**src/rtl/hist_pkg.sv**
```systemverilog
// Shared definitions for the histogram block: default geometry and the
// sequencer state encoding. The histogram writer FSM imports this as well.
package hist_pkg;

  localparam int BIN_W_DEF = 10;  // log2 bins per pixel
  localparam int PIX_W_DEF = 2;   // log2 pixels per histogram RAM
  localparam int CNT_W_DEF = 8;   // width of one bin count

  typedef enum logic [2:0] {
    ST_IDLE  = 3'd0,
    ST_READ  = 3'd1,
    ST_DRAIN = 3'd2,
    ST_EMIT  = 3'd3,
    ST_DONE  = 3'd4
  } state_t;

endpackage

```
**src/rtl/peak_tracker.sv**
```systemverilog
// Running maximum of a stream of bin counts. Only a strictly larger count
// replaces the held value, so ties keep the lowest bin. Counts are unsigned.
module peak_tracker
  import hist_pkg::*;
#(
  parameter int BIN_W = BIN_W_DEF,
  parameter int CNT_W = CNT_W_DEF
) (
  input  logic             clk,
  input  logic             res,
  input  logic             init,
  input  logic             valid,
  input  logic [CNT_W-1:0] data,
  input  logic [BIN_W-1:0] bin,
  output logic [CNT_W-1:0] max_cnt,
  output logic [BIN_W-1:0] max_bin
);

  logic [CNT_W-1:0] r_max_cnt;
  logic [BIN_W-1:0] r_max_bin;

  // Clear on reset or pixel start, otherwise capture strictly larger counts
  always_ff @(posedge clk) begin
    if (!res) begin
      r_max_cnt <= '0;
      r_max_bin <= '0;
    end else if (init) begin
      r_max_cnt <= '0;
      r_max_bin <= '0;
    end else if (valid && (data > r_max_cnt)) begin
      r_max_cnt <= data;
      r_max_bin <= bin;
    end
  end

  assign max_cnt = r_max_cnt;
  assign max_bin = r_max_bin;

endmodule

```
**src/rtl/hist_readout.sv**
```systemverilog
// Histogram readout sequencer. Sweeps every bin of every pixel through the
// histogram RAM, optionally clearing each bin after it is read, and emits the
// peak bin/count of each pixel on a result stream.
//
// Result stream handshake: out_valid rises when a pixel's peak is known and
// stays high with out_pix/out_bin/out_cnt frozen until a cycle in which
// out_ready is also high; that cycle is the transfer. out_ready may be held
// high permanently, in which case each result is presented for one cycle.
module hist_readout
  import hist_pkg::*;
#(
  parameter int BIN_W = BIN_W_DEF,
  parameter int PIX_W = PIX_W_DEF,
  parameter int CNT_W = CNT_W_DEF
) (
  input  logic               clk,
  input  logic               res,
  input  logic               start,
  input  logic               clear_en,
  output logic [PIX_W+BIN_W-1:0] raddr,
  output logic               ren,
  input  logic [CNT_W-1:0]   rdata,
  output logic [PIX_W+BIN_W-1:0] waddr,
  output logic               wen,
  output logic [CNT_W-1:0]   wdata,
  output logic               out_valid,
  input  logic               out_ready,
  output logic [PIX_W-1:0]   out_pix,
  output logic [BIN_W-1:0]   out_bin,
  output logic [CNT_W-1:0]   out_cnt,
  output logic               busy,
  output logic               done,
  output state_t             dbg_state
);

  localparam int AW = PIX_W + BIN_W;

  state_t           r_state;
  state_t           w_state_nxt;
  logic [PIX_W-1:0] r_pix;
  logic [PIX_W-1:0] w_pix_nxt;
  logic [BIN_W-1:0] r_bin;
  logic [BIN_W-1:0] w_bin_nxt;
  logic             r_clr;       // clear mode latched at start
  logic             w_clr_nxt;
  logic             r_rd_vld;    // a read was issued last cycle, rdata is live
  logic [AW-1:0]    r_prev_addr; // address of that read, reused for the clear
  logic             w_ren;
  logic             w_init;
  logic             w_last_bin;
  logic             w_last_pix;
  logic [AW-1:0]    w_raddr;
  logic [CNT_W-1:0] w_max_cnt;
  logic [BIN_W-1:0] w_max_bin;
  logic [BIN_W-1:0] w_rd_bin;

  assign w_last_bin = (r_bin == {BIN_W{1'b1}});
  assign w_last_pix = (r_pix == {PIX_W{1'b1}});
  assign w_raddr    = w_ren ? {r_pix, r_bin} : '0;
  assign w_rd_bin   = r_prev_addr[BIN_W-1:0];

  // Next-state, counter and read-issue decode
  always_comb begin
    w_state_nxt = r_state;
    w_pix_nxt   = r_pix;
    w_bin_nxt   = r_bin;
    w_clr_nxt   = r_clr;
    w_ren       = 1'b0;
    w_init      = 1'b0;
    case (r_state)
      ST_IDLE: begin
        if (start) begin
          w_state_nxt = ST_READ;
          w_pix_nxt   = '0;
          w_bin_nxt   = '0;
          w_clr_nxt   = clear_en;
        end
      end
      ST_READ: begin
        w_ren     = 1'b1;
        // first read of a pixel: restart the peak search
        w_init    = (r_bin == '0);
        w_bin_nxt = r_bin + 1'b1;
        if (w_last_bin) begin
          w_state_nxt = ST_DRAIN;
        end
      end
      ST_DRAIN: begin
        // last rdata of the pixel is consumed here
        w_state_nxt = ST_EMIT;
      end
      ST_EMIT: begin
        if (out_ready) begin
          if (w_last_pix) begin
            w_state_nxt = ST_DONE;
          end else begin
            w_state_nxt = ST_READ;
            w_pix_nxt   = r_pix + 1'b1;
            w_bin_nxt   = '0;
          end
        end
      end
      ST_DONE: begin
        w_state_nxt = ST_IDLE;
      end
      default: begin
        w_state_nxt = ST_IDLE;
      end
    endcase
  end

  // State, counters and the one-cycle read pipeline
  always_ff @(posedge clk) begin
    if (!res) begin
      r_state     <= ST_IDLE;
      r_pix       <= '0;
      r_bin       <= '0;
      r_clr       <= 1'b0;
      r_rd_vld    <= 1'b0;
      r_prev_addr <= '0;
    end else begin
      r_state     <= w_state_nxt;
      r_pix       <= w_pix_nxt;
      r_bin       <= w_bin_nxt;
      r_clr       <= w_clr_nxt;
      r_rd_vld    <= w_ren;
      r_prev_addr <= w_raddr;
    end
  end

  peak_tracker #(
    .BIN_W (BIN_W),
    .CNT_W (CNT_W)
  ) u_peak (
    .clk     (clk),
    .res     (res),
    .init    (w_init),
    .valid   (r_rd_vld),
    .data    (rdata),
    .bin     (w_rd_bin),
    .max_cnt (w_max_cnt),
    .max_bin (w_max_bin)
  );

  assign ren       = w_ren;
  assign raddr     = w_raddr;
  // clear each bin in the cycle its data comes back
  assign wen       = r_rd_vld && r_clr;
  assign waddr     = wen ? r_prev_addr : '0;
  assign wdata     = '0;
  assign out_valid = (r_state == ST_EMIT);
  assign out_pix   = out_valid ? r_pix     : '0;
  assign out_bin   = out_valid ? w_max_bin : '0;
  assign out_cnt   = out_valid ? w_max_cnt : '0;
  assign busy      = (r_state != ST_IDLE);
  assign done      = (r_state == ST_DONE);
  assign dbg_state = r_state;

endmodule

```
**config.mk**
```make
export PLATFORM = asap7
export DESIGN_NAME = hist_readout
export DESIGN_NICKNAME = d
export VERILOG_FILES = /design/src/rtl/hist_pkg.sv /design/src/rtl/peak_tracker.sv /design/src/rtl/hist_readout.sv
export SDC_FILE = /design/constraint.sdc
export NUM_CORES = 1
export LEC_CHECK = 0
export BUFFER_PORTS_ARGS = -buffer_cell BUFx2_ASAP7_75t_R
export CAP_MARGIN = 20
export CORE_ASPECT_RATIO = 2
export CORE_MARGIN = 1
export CORE_UTILIZATION = 40
export CORNER = BC
export CTS_CLUSTER_DIAMETER = 50
export CTS_CLUSTER_SIZE = 8
export DETAILED_ROUTE_END_ITERATION = 6
export PLACE_DENSITY_LB_ADDON = 0.3
export SYNTH_ARGS = -nofsm -noshare
export SYNTH_HDL_FRONTEND = slang
export SYNTH_SLANG_ARGS = --single-unit
```
**constraint.sdc**
```tcl
# times in ps, capacitances in fF
create_clock -name clk -period 200 [get_ports clk]
set_clock_uncertainty 15 [all_clocks]
set_input_delay 40 -clock clk [delete_from_list [all_inputs] [get_ports clk]]
set_output_delay 40 -clock clk [all_outputs]
set_load 5 [all_outputs]
```
==> run summary, run 1 <==
FF-to-FF setup slack: -7 ps
Syn Inst Count: 297
largest net degree at the start of global routing: 19
Placement Cell Area: 49.0 sq um
root buffer cell: BUFx4
Setup WS post-layout: -43.3 ps
fin crit period: 243 ps
initial core utilization: 40.8%
compound-gate portion of the synthesized area: 19.7%
Synth Cell Area: 38.5 sq um
DRC viols: 0
Max-cap violations: 0
Antenna Cells: 0
DR pass1 iterations: 4
Arrival @ worst endpoint: 188 ps
Slew headroom: 72.2%
Worst R2R Path Depth: 6
number of global-route vias before repair: 2987
WL M2: 282 um
Yosys reg bits: 47
CP Launch Type: register
kind of critical path: register to primary output
violated checks: setup timing
unrepaired setup endpoints after global routing: true
final instance area: 57.2 sq um
area growth from synthesis to layout: 48.5%
Hold Path Sink: r_pix[1]
via count: 3005
Mapped Avg Cell Area: 0.130 sq um
synth top area cells: DFFHQNx1, NOR2x1, AOI221x1
post-route ant nets: 0
cell leakage power: 0.0411 uW
Clock H-tree levels: 2
length of routed M4 wiring: 88 um
first-pass GRT wire length: 1.35 mm
WL/cell: 1.65 um
Total Wirelength: 849 um
M3 Wirelength: 446 um
Total GRT Usage: 7.48%
Worst-path clk slew: 23 ps
area fraction of the dominant cell type after synthesis: 35.6%
share of post-route cells with drive strength above 1: 53.9%
Buffers on Ports: 64
Final setup viols: 67
Worst-Skew Late Latency: 45 ps
placer congestion estimate: 0.534
Die W: 8.94 um
Power, Total: 809 uW
xor-xnor portion of the synthesized cell area: 2.92%
Rows: 51
Fmax: 4110 MHz
Final Util: 60.5%
leading area contributor after synthesis: DFFHQNx1
status: complete, but fails checks
Die H: 15.9 um
top-level port count: 73
CP Max Fanout: 9
Critical Path RT: 145 ps
Worst Hold Class: input port to register
hpwl dp: 618 um
Clock Path Buffers: 2
Final nets: 426
core area: 94.4 sq um
Reg2Reg Capture Point: u_peak.max_cnt[1]
total gr overflow: 0
Hold Path Cell Cnt: 3
post-synthesis simple-gate area fraction: 30.5%
Die ar.: 142 sq um
Sink Count: 47
Initial DRC Count: 53
Hold Vio Cnt, Final: 0
Syn. warnings: 1
PD cells: 14100 nW/um^2
post-synthesis sequential area ratio: 35.6%
max layer used: M5
Tcrit/Tclk final: 122%
post-synthesis adder-cell area fraction: 0.682%
crit end category: primary output
Peak VDD IR: 5.14 mV
worst-margin pin slew: 88.9 ps
Netlist cell types: 34
reg2reg start: u_peak.max_cnt[7]
Vias/cell: 5.82
CTS tree: done
Hold Crit Start: start
CTS Buf Count: 5
largest family of logic cells by synthesized area: simple AND/OR/NAND/NOR gates
Slew Viols, Final: 0
==> cells in the final DEF, fill, tap and decap left out, types with 2 or more instances in the layout <==
master / netlist / routed
OR2x2: 4 / 3
AND3x1: 35 / 34
OR5x1: 2 / 2
DFFHQNx1: 47 / 46
BUFx3: 2 / 58
BUFx4: 0 / 5
INVx2: 2 / 2
INVx3: 0 / 3
NOR2x2: 0 / 26
AND4x1: 4 / 3
INVx1: 23 / 19
AND2x2: 13 / 5
OR3x1: 5 / 4
OR3x2: 1 / 2
MAJx2: 2 / 2
XOR2x2: 7 / 7
AOI21x1: 10 / 10
NOR2x1: 48 / 22
OR2x6: 0 / 2
NAND2x1: 13 / 12
TIELOx1: 1 / 8
OA21x2: 8 / 8
AOI221x1: 18 / 18
AO21x1: 7 / 7
OA211x2: 4 / 4
BUFx2: 25 / 25
BUFx6f: 4 / 48
AND2x4: 0 / 8
NAND2x2: 1 / 2
==> flip-flops by register name, summed over array words and instances (netlist names) <==
signal          cells
r_rd_vld            1
u_peak.max_cnt      8
r_prev_addr        12
dbg_state           3
r_pix               2
u_peak.max_bin     10
r_clr               1
r_bin              10
==> synthesized netlist by cell type <==
library cell / instances
OAI22x1: 1
INVx2: 2
AND5x1: 1
OR2x2: 4
BUFx12f: 1
BUFx2: 25
AND2x2: 13
BUFx3: 2
NAND2x1: 13
OR5x1: 2
NAND2x2: 1
XOR2x2: 7
OR3x2: 1
OA211x2: 4
DFFHQNx1: 47
OA22x2: 1
AO22x1: 1
OR4x1: 1
INVx1: 23
BUFx6f: 4
MAJx2: 2
OAI21x1: 1
AND5x2: 1
AND3x1: 35
OR3x1: 5
AO21x1: 7
OA21x2: 8
TIELOx1: 1
AOI21x1: 10
AO221x1: 2
AND4x1: 4
INVx5: 1
NOR2x1: 48
AOI221x1: 18
==> per-stage QoR <==
stage / setup WS [ps] / cells / setup TNS, ps / hold slack (ps)
2_1_floorplan: -14.9 / 304 / -210 / 27.1
3_3_place_gp: -9.88 / 486 / -171 / 28.5
3_5_place_dp: -12.3 / 486 / -213 / 29.0
4_1_cts: -42.2 / 514 / -1418 / 3.52
5_1_grt: -46.8 / 516 / -1711 / 4.71
6_report: -43.3 / 516 / -1414 / 4.22
==> layout make-up <==
type | count | area, sq um
repair buffers | 133 | 14.2
fillers | 471 | 37.3
well taps | 102 | 2.97
multi-input cells | 192 | 23.1
inverters | 26 | 1.36
flip-flops and latches | 47 | 13.7
clock buffers | 6 | 0.948
clock inverters | 2 | 0.467
tie cells | 8 | 0.350
==> report_power, final <==
group	switching (uW)	internal (uW)	leakage, uW
logic	83.3	74.6	0.0322
clock network	138	138	0.00105
registers	9.75	365	0.00776
==> worst max path at each step <==
stage                             end  slack (ps)  depth (start not counted)         startpoint
finish                     out_cnt[6]         -43                          4       dbg_state[1]
global route               out_cnt[6]         -47                          4       dbg_state[1]
CTS                        out_cnt[6]         -42                          4       dbg_state[1]
detailed placement  u_peak.max_bin[8]         -12                          7           rdata[4]
global placement    u_peak.max_bin[8]         -10                          7           rdata[4]
floorplan           u_peak.max_bin[0]         -15                          7  u_peak.max_cnt[6]
==> metal layers <==
layer	vias up	global-route usage, %
M1	1221	-
M2	1577	14.4
M3	174	16.1
M4	33	3.32
M5	0	2.40
M6	0	0
M7	-	0
==> kinds of logic after synthesis <==
family | Yosys count
other | 1
adder cells (fa/ha/maj) | 2
flip-flops | 47
AND/OR/NAND/NOR | 129
XOR/XNOR | 7
AO/OA/AOI/OAI | 53
buffers and inverters | 58
==> what timing repair did <==
item | 4_1_cts | 5_1_grt
gates cloned | 6 | 0
setup buffers | 13 | 3
hold buffers | 1 | 0
hold endpoints to repair | 1 | 0
resized for setup | 124 | 41
endpoints found under the setup margin | 67 | 85
pin swaps | 26 | 4
==> critical path, cell delays in order (launching register included) <==
cell and delay, ps:
DFFHQNx2 53, OR3x2 33, BUFx10 23, NOR2x1 9, BUFx2 20
Power figures use the tool's default switching activity.
==> run 2: changes to the inputs <==
==> constraint.sdc (replaced) <==
# times in ps, capacitances in fF
create_clock -name clk -period 200 [get_ports clk]
set_clock_uncertainty 15 [all_clocks]
set_input_delay 10 -clock clk [delete_from_list [all_inputs] [get_ports clk]]
set_output_delay 10 -clock clk [all_outputs]
set_load 5 [all_outputs]
==> run summary, run 2 (synthesized netlist as in run 1, its figures left out) <==
Buffers on Ports: 64
core area: 94.4 sq um
Worst Hold Class: input port to register
register area: 13.7 sq um
CP Max Fanout: 5
worst-margin pin slew: 89.7 ps
number of global-route vias before repair: 3147
CP Launch Type: register
initial core utilization: 40.8%
M2 usage: 15.5%
Hold Vio Cnt, Final: 0
first-pass GRT wire length: 1.46 mm
largest net degree at the start of global routing: 19
commonest non-fill, non-tap cell in the layout: BUFx2
highest-delay cell along the critical path: DFFHQNx1
M3 GRT Util: 17.6%
CTS Buf Count: 5
Slew headroom: 72.0%
Slew Viols, Final: 0
crit-path max cell delay: 42 ps
Placement Cell Area: 47.1 sq um
Fmax: 4580 MHz
Power, Total: 821 uW
DR pass1 iterations: 4
largest reg by FF count: r_prev_addr
Die ar.: 142 sq um
Final Util: 61.2%
CTS tree: done
worst path bufs/invs: 6
top-level port count: 73
Levels on crit path: 10
delay-heaviest family, CP: buffers and inverters
hpwl dp: 609 um
total gr overflow: 0
DRC viols: 0
area growth from synthesis to layout: 50.2%
Clock Path Buffers: 2
Clock H-tree levels: 2
Sink Count: 47
status: complete, but fails checks
worst-path cell chain: BUFx3 > INVx5 > OR3x2 > INVx3 > BUFx6f > BUFx6f > AND5x2 > AO21x2 > BUFx6f > AOI221x1
Arrival @ worst endpoint: 246 ps
unrepaired setup endpoints after global routing: true
Multi-input gate area: 22.4 sq um
Vias/cell: 5.76
Final setup viols: 51
Tcrit/Tclk final: 109%
share of post-route cells with drive strength above 1: 53.3%
CP most frequent cell: BUFx6f
via count: 3083
leading cell types in the layout, fill and taps excluded: BUFx2, BUFx6f, DFFHQNx1
Initial DRC Count: 46
Rows: 51
grt peak-use layer: M3
Peak VDD IR: 6.55 mV
kind of critical path: register to register
root buffer cell: BUFx4
PD cells: 14200 nW/um^2
Die W: 8.94 um
Total GRT Usage: 8.08%
Final nets: 445
Worst-path clk slew: 23 ps
Total Wirelength: 913 um
violated checks: setup timing
Critical Path RT: 228 ps
Hold Path Cell Cnt: 5
FILL cells: 474
placer congestion estimate: 0.531
WL/cell: 1.71 um
crit end category: register
cell leakage power: 0.0404 uW
Die H: 15.9 um
Worst R2R Path Depth: 10
post-route ant nets: 0
final instance area: 57.8 sq um
DP Worst Slack: -1.41 ps
Worst-Skew Late Latency: 45 ps
Max-cap violations: 0
M4 capacity usage during global routing: 3.26%
Antenna Cells: 0
max reg flops: 12
Setup WS post-layout: -18.4 ps
fin crit period: 218 ps
-- run 2: changes by cell type in the layout (fill, tap and decap cells not counted), sizes merged --
cell     delta
INV         -1
CKINVDC     +1
OR2         -1
BUF        +20
-- run 2: area by class of cell --
| class | instances | share of cell area, % |
|---|---|---|
| flip-flops and latches | 47 | 23.7 |
| well taps | 102 | 5.14 |
| multi-input cells | 191 | 38.8 |
| inverters | 26 | 2.19 |
| clock inverters | 2 | 1.11 |
| tie cells | 8 | 0.605 |
| clock buffers | 6 | 1.64 |
| repair buffers | 153 | 26.8 |
-- run 2: metal layers --
metal	routed length, um	vias to the layer above
M1	-	1258
M5	37	0
M7	0	-
M2	314	1646
M4	76	39
M3	483	140
M6	0	0
-- run 2: where the power goes --
part | switching [uW] | internal (uW) | total, uW
Clock | 140 | 137 | 276
Sequential | 9.71 | 365 | 375
Combinational | 85.0 | 84.4 | 169
Total | 234 | 586 | 821
-- run 2: what timing repair did --
action / in CTS / in global routing
pin swaps: 8 / 8
gates cloned: 8 / 1
endpoints found under the hold margin: 36 / 0
endpoints found under the setup margin: 52 / 63
resized for setup: 114 / 39
hold buffers: 29 / 0
setup buffers: 9 / 8
-- run 2: metrics by stage --
stage / instances / setup TNS (ps) / hold slack, ps
after floorplan: 304 / -160 / 6.08
after global placement: 472 / 0 / 17.5
after detailed placement: 472 / -13.2 / 17.6
after CTS: 526 / -444 / 2.04
after global routing: 535 / -985 / 0.301
final: 535 / -681 / 0.612
-- run 2: worst reg2reg max path, stage by stage, from the launching register on --
cell and delay, ps:
DFFHQNx1 42, BUFx3 18, INVx5 5, OR3x2 26, INVx3 9, BUFx6f 13, BUFx6f 12, AND5x2 23
AO21x2 23, BUFx6f 18, AOI221x1 12
-- run 2: final timing paths --
check,to,slack [ps],from
worst min-delay path,dbg_state[2],0.6,out_ready
worst max-delay path,u_peak.max_cnt[6],-18,dbg_state[1]
worst min register to register,r_prev_addr[5],30,r_bin[5]
worst max register to register,u_peak.max_cnt[6],-18,dbg_state[1]
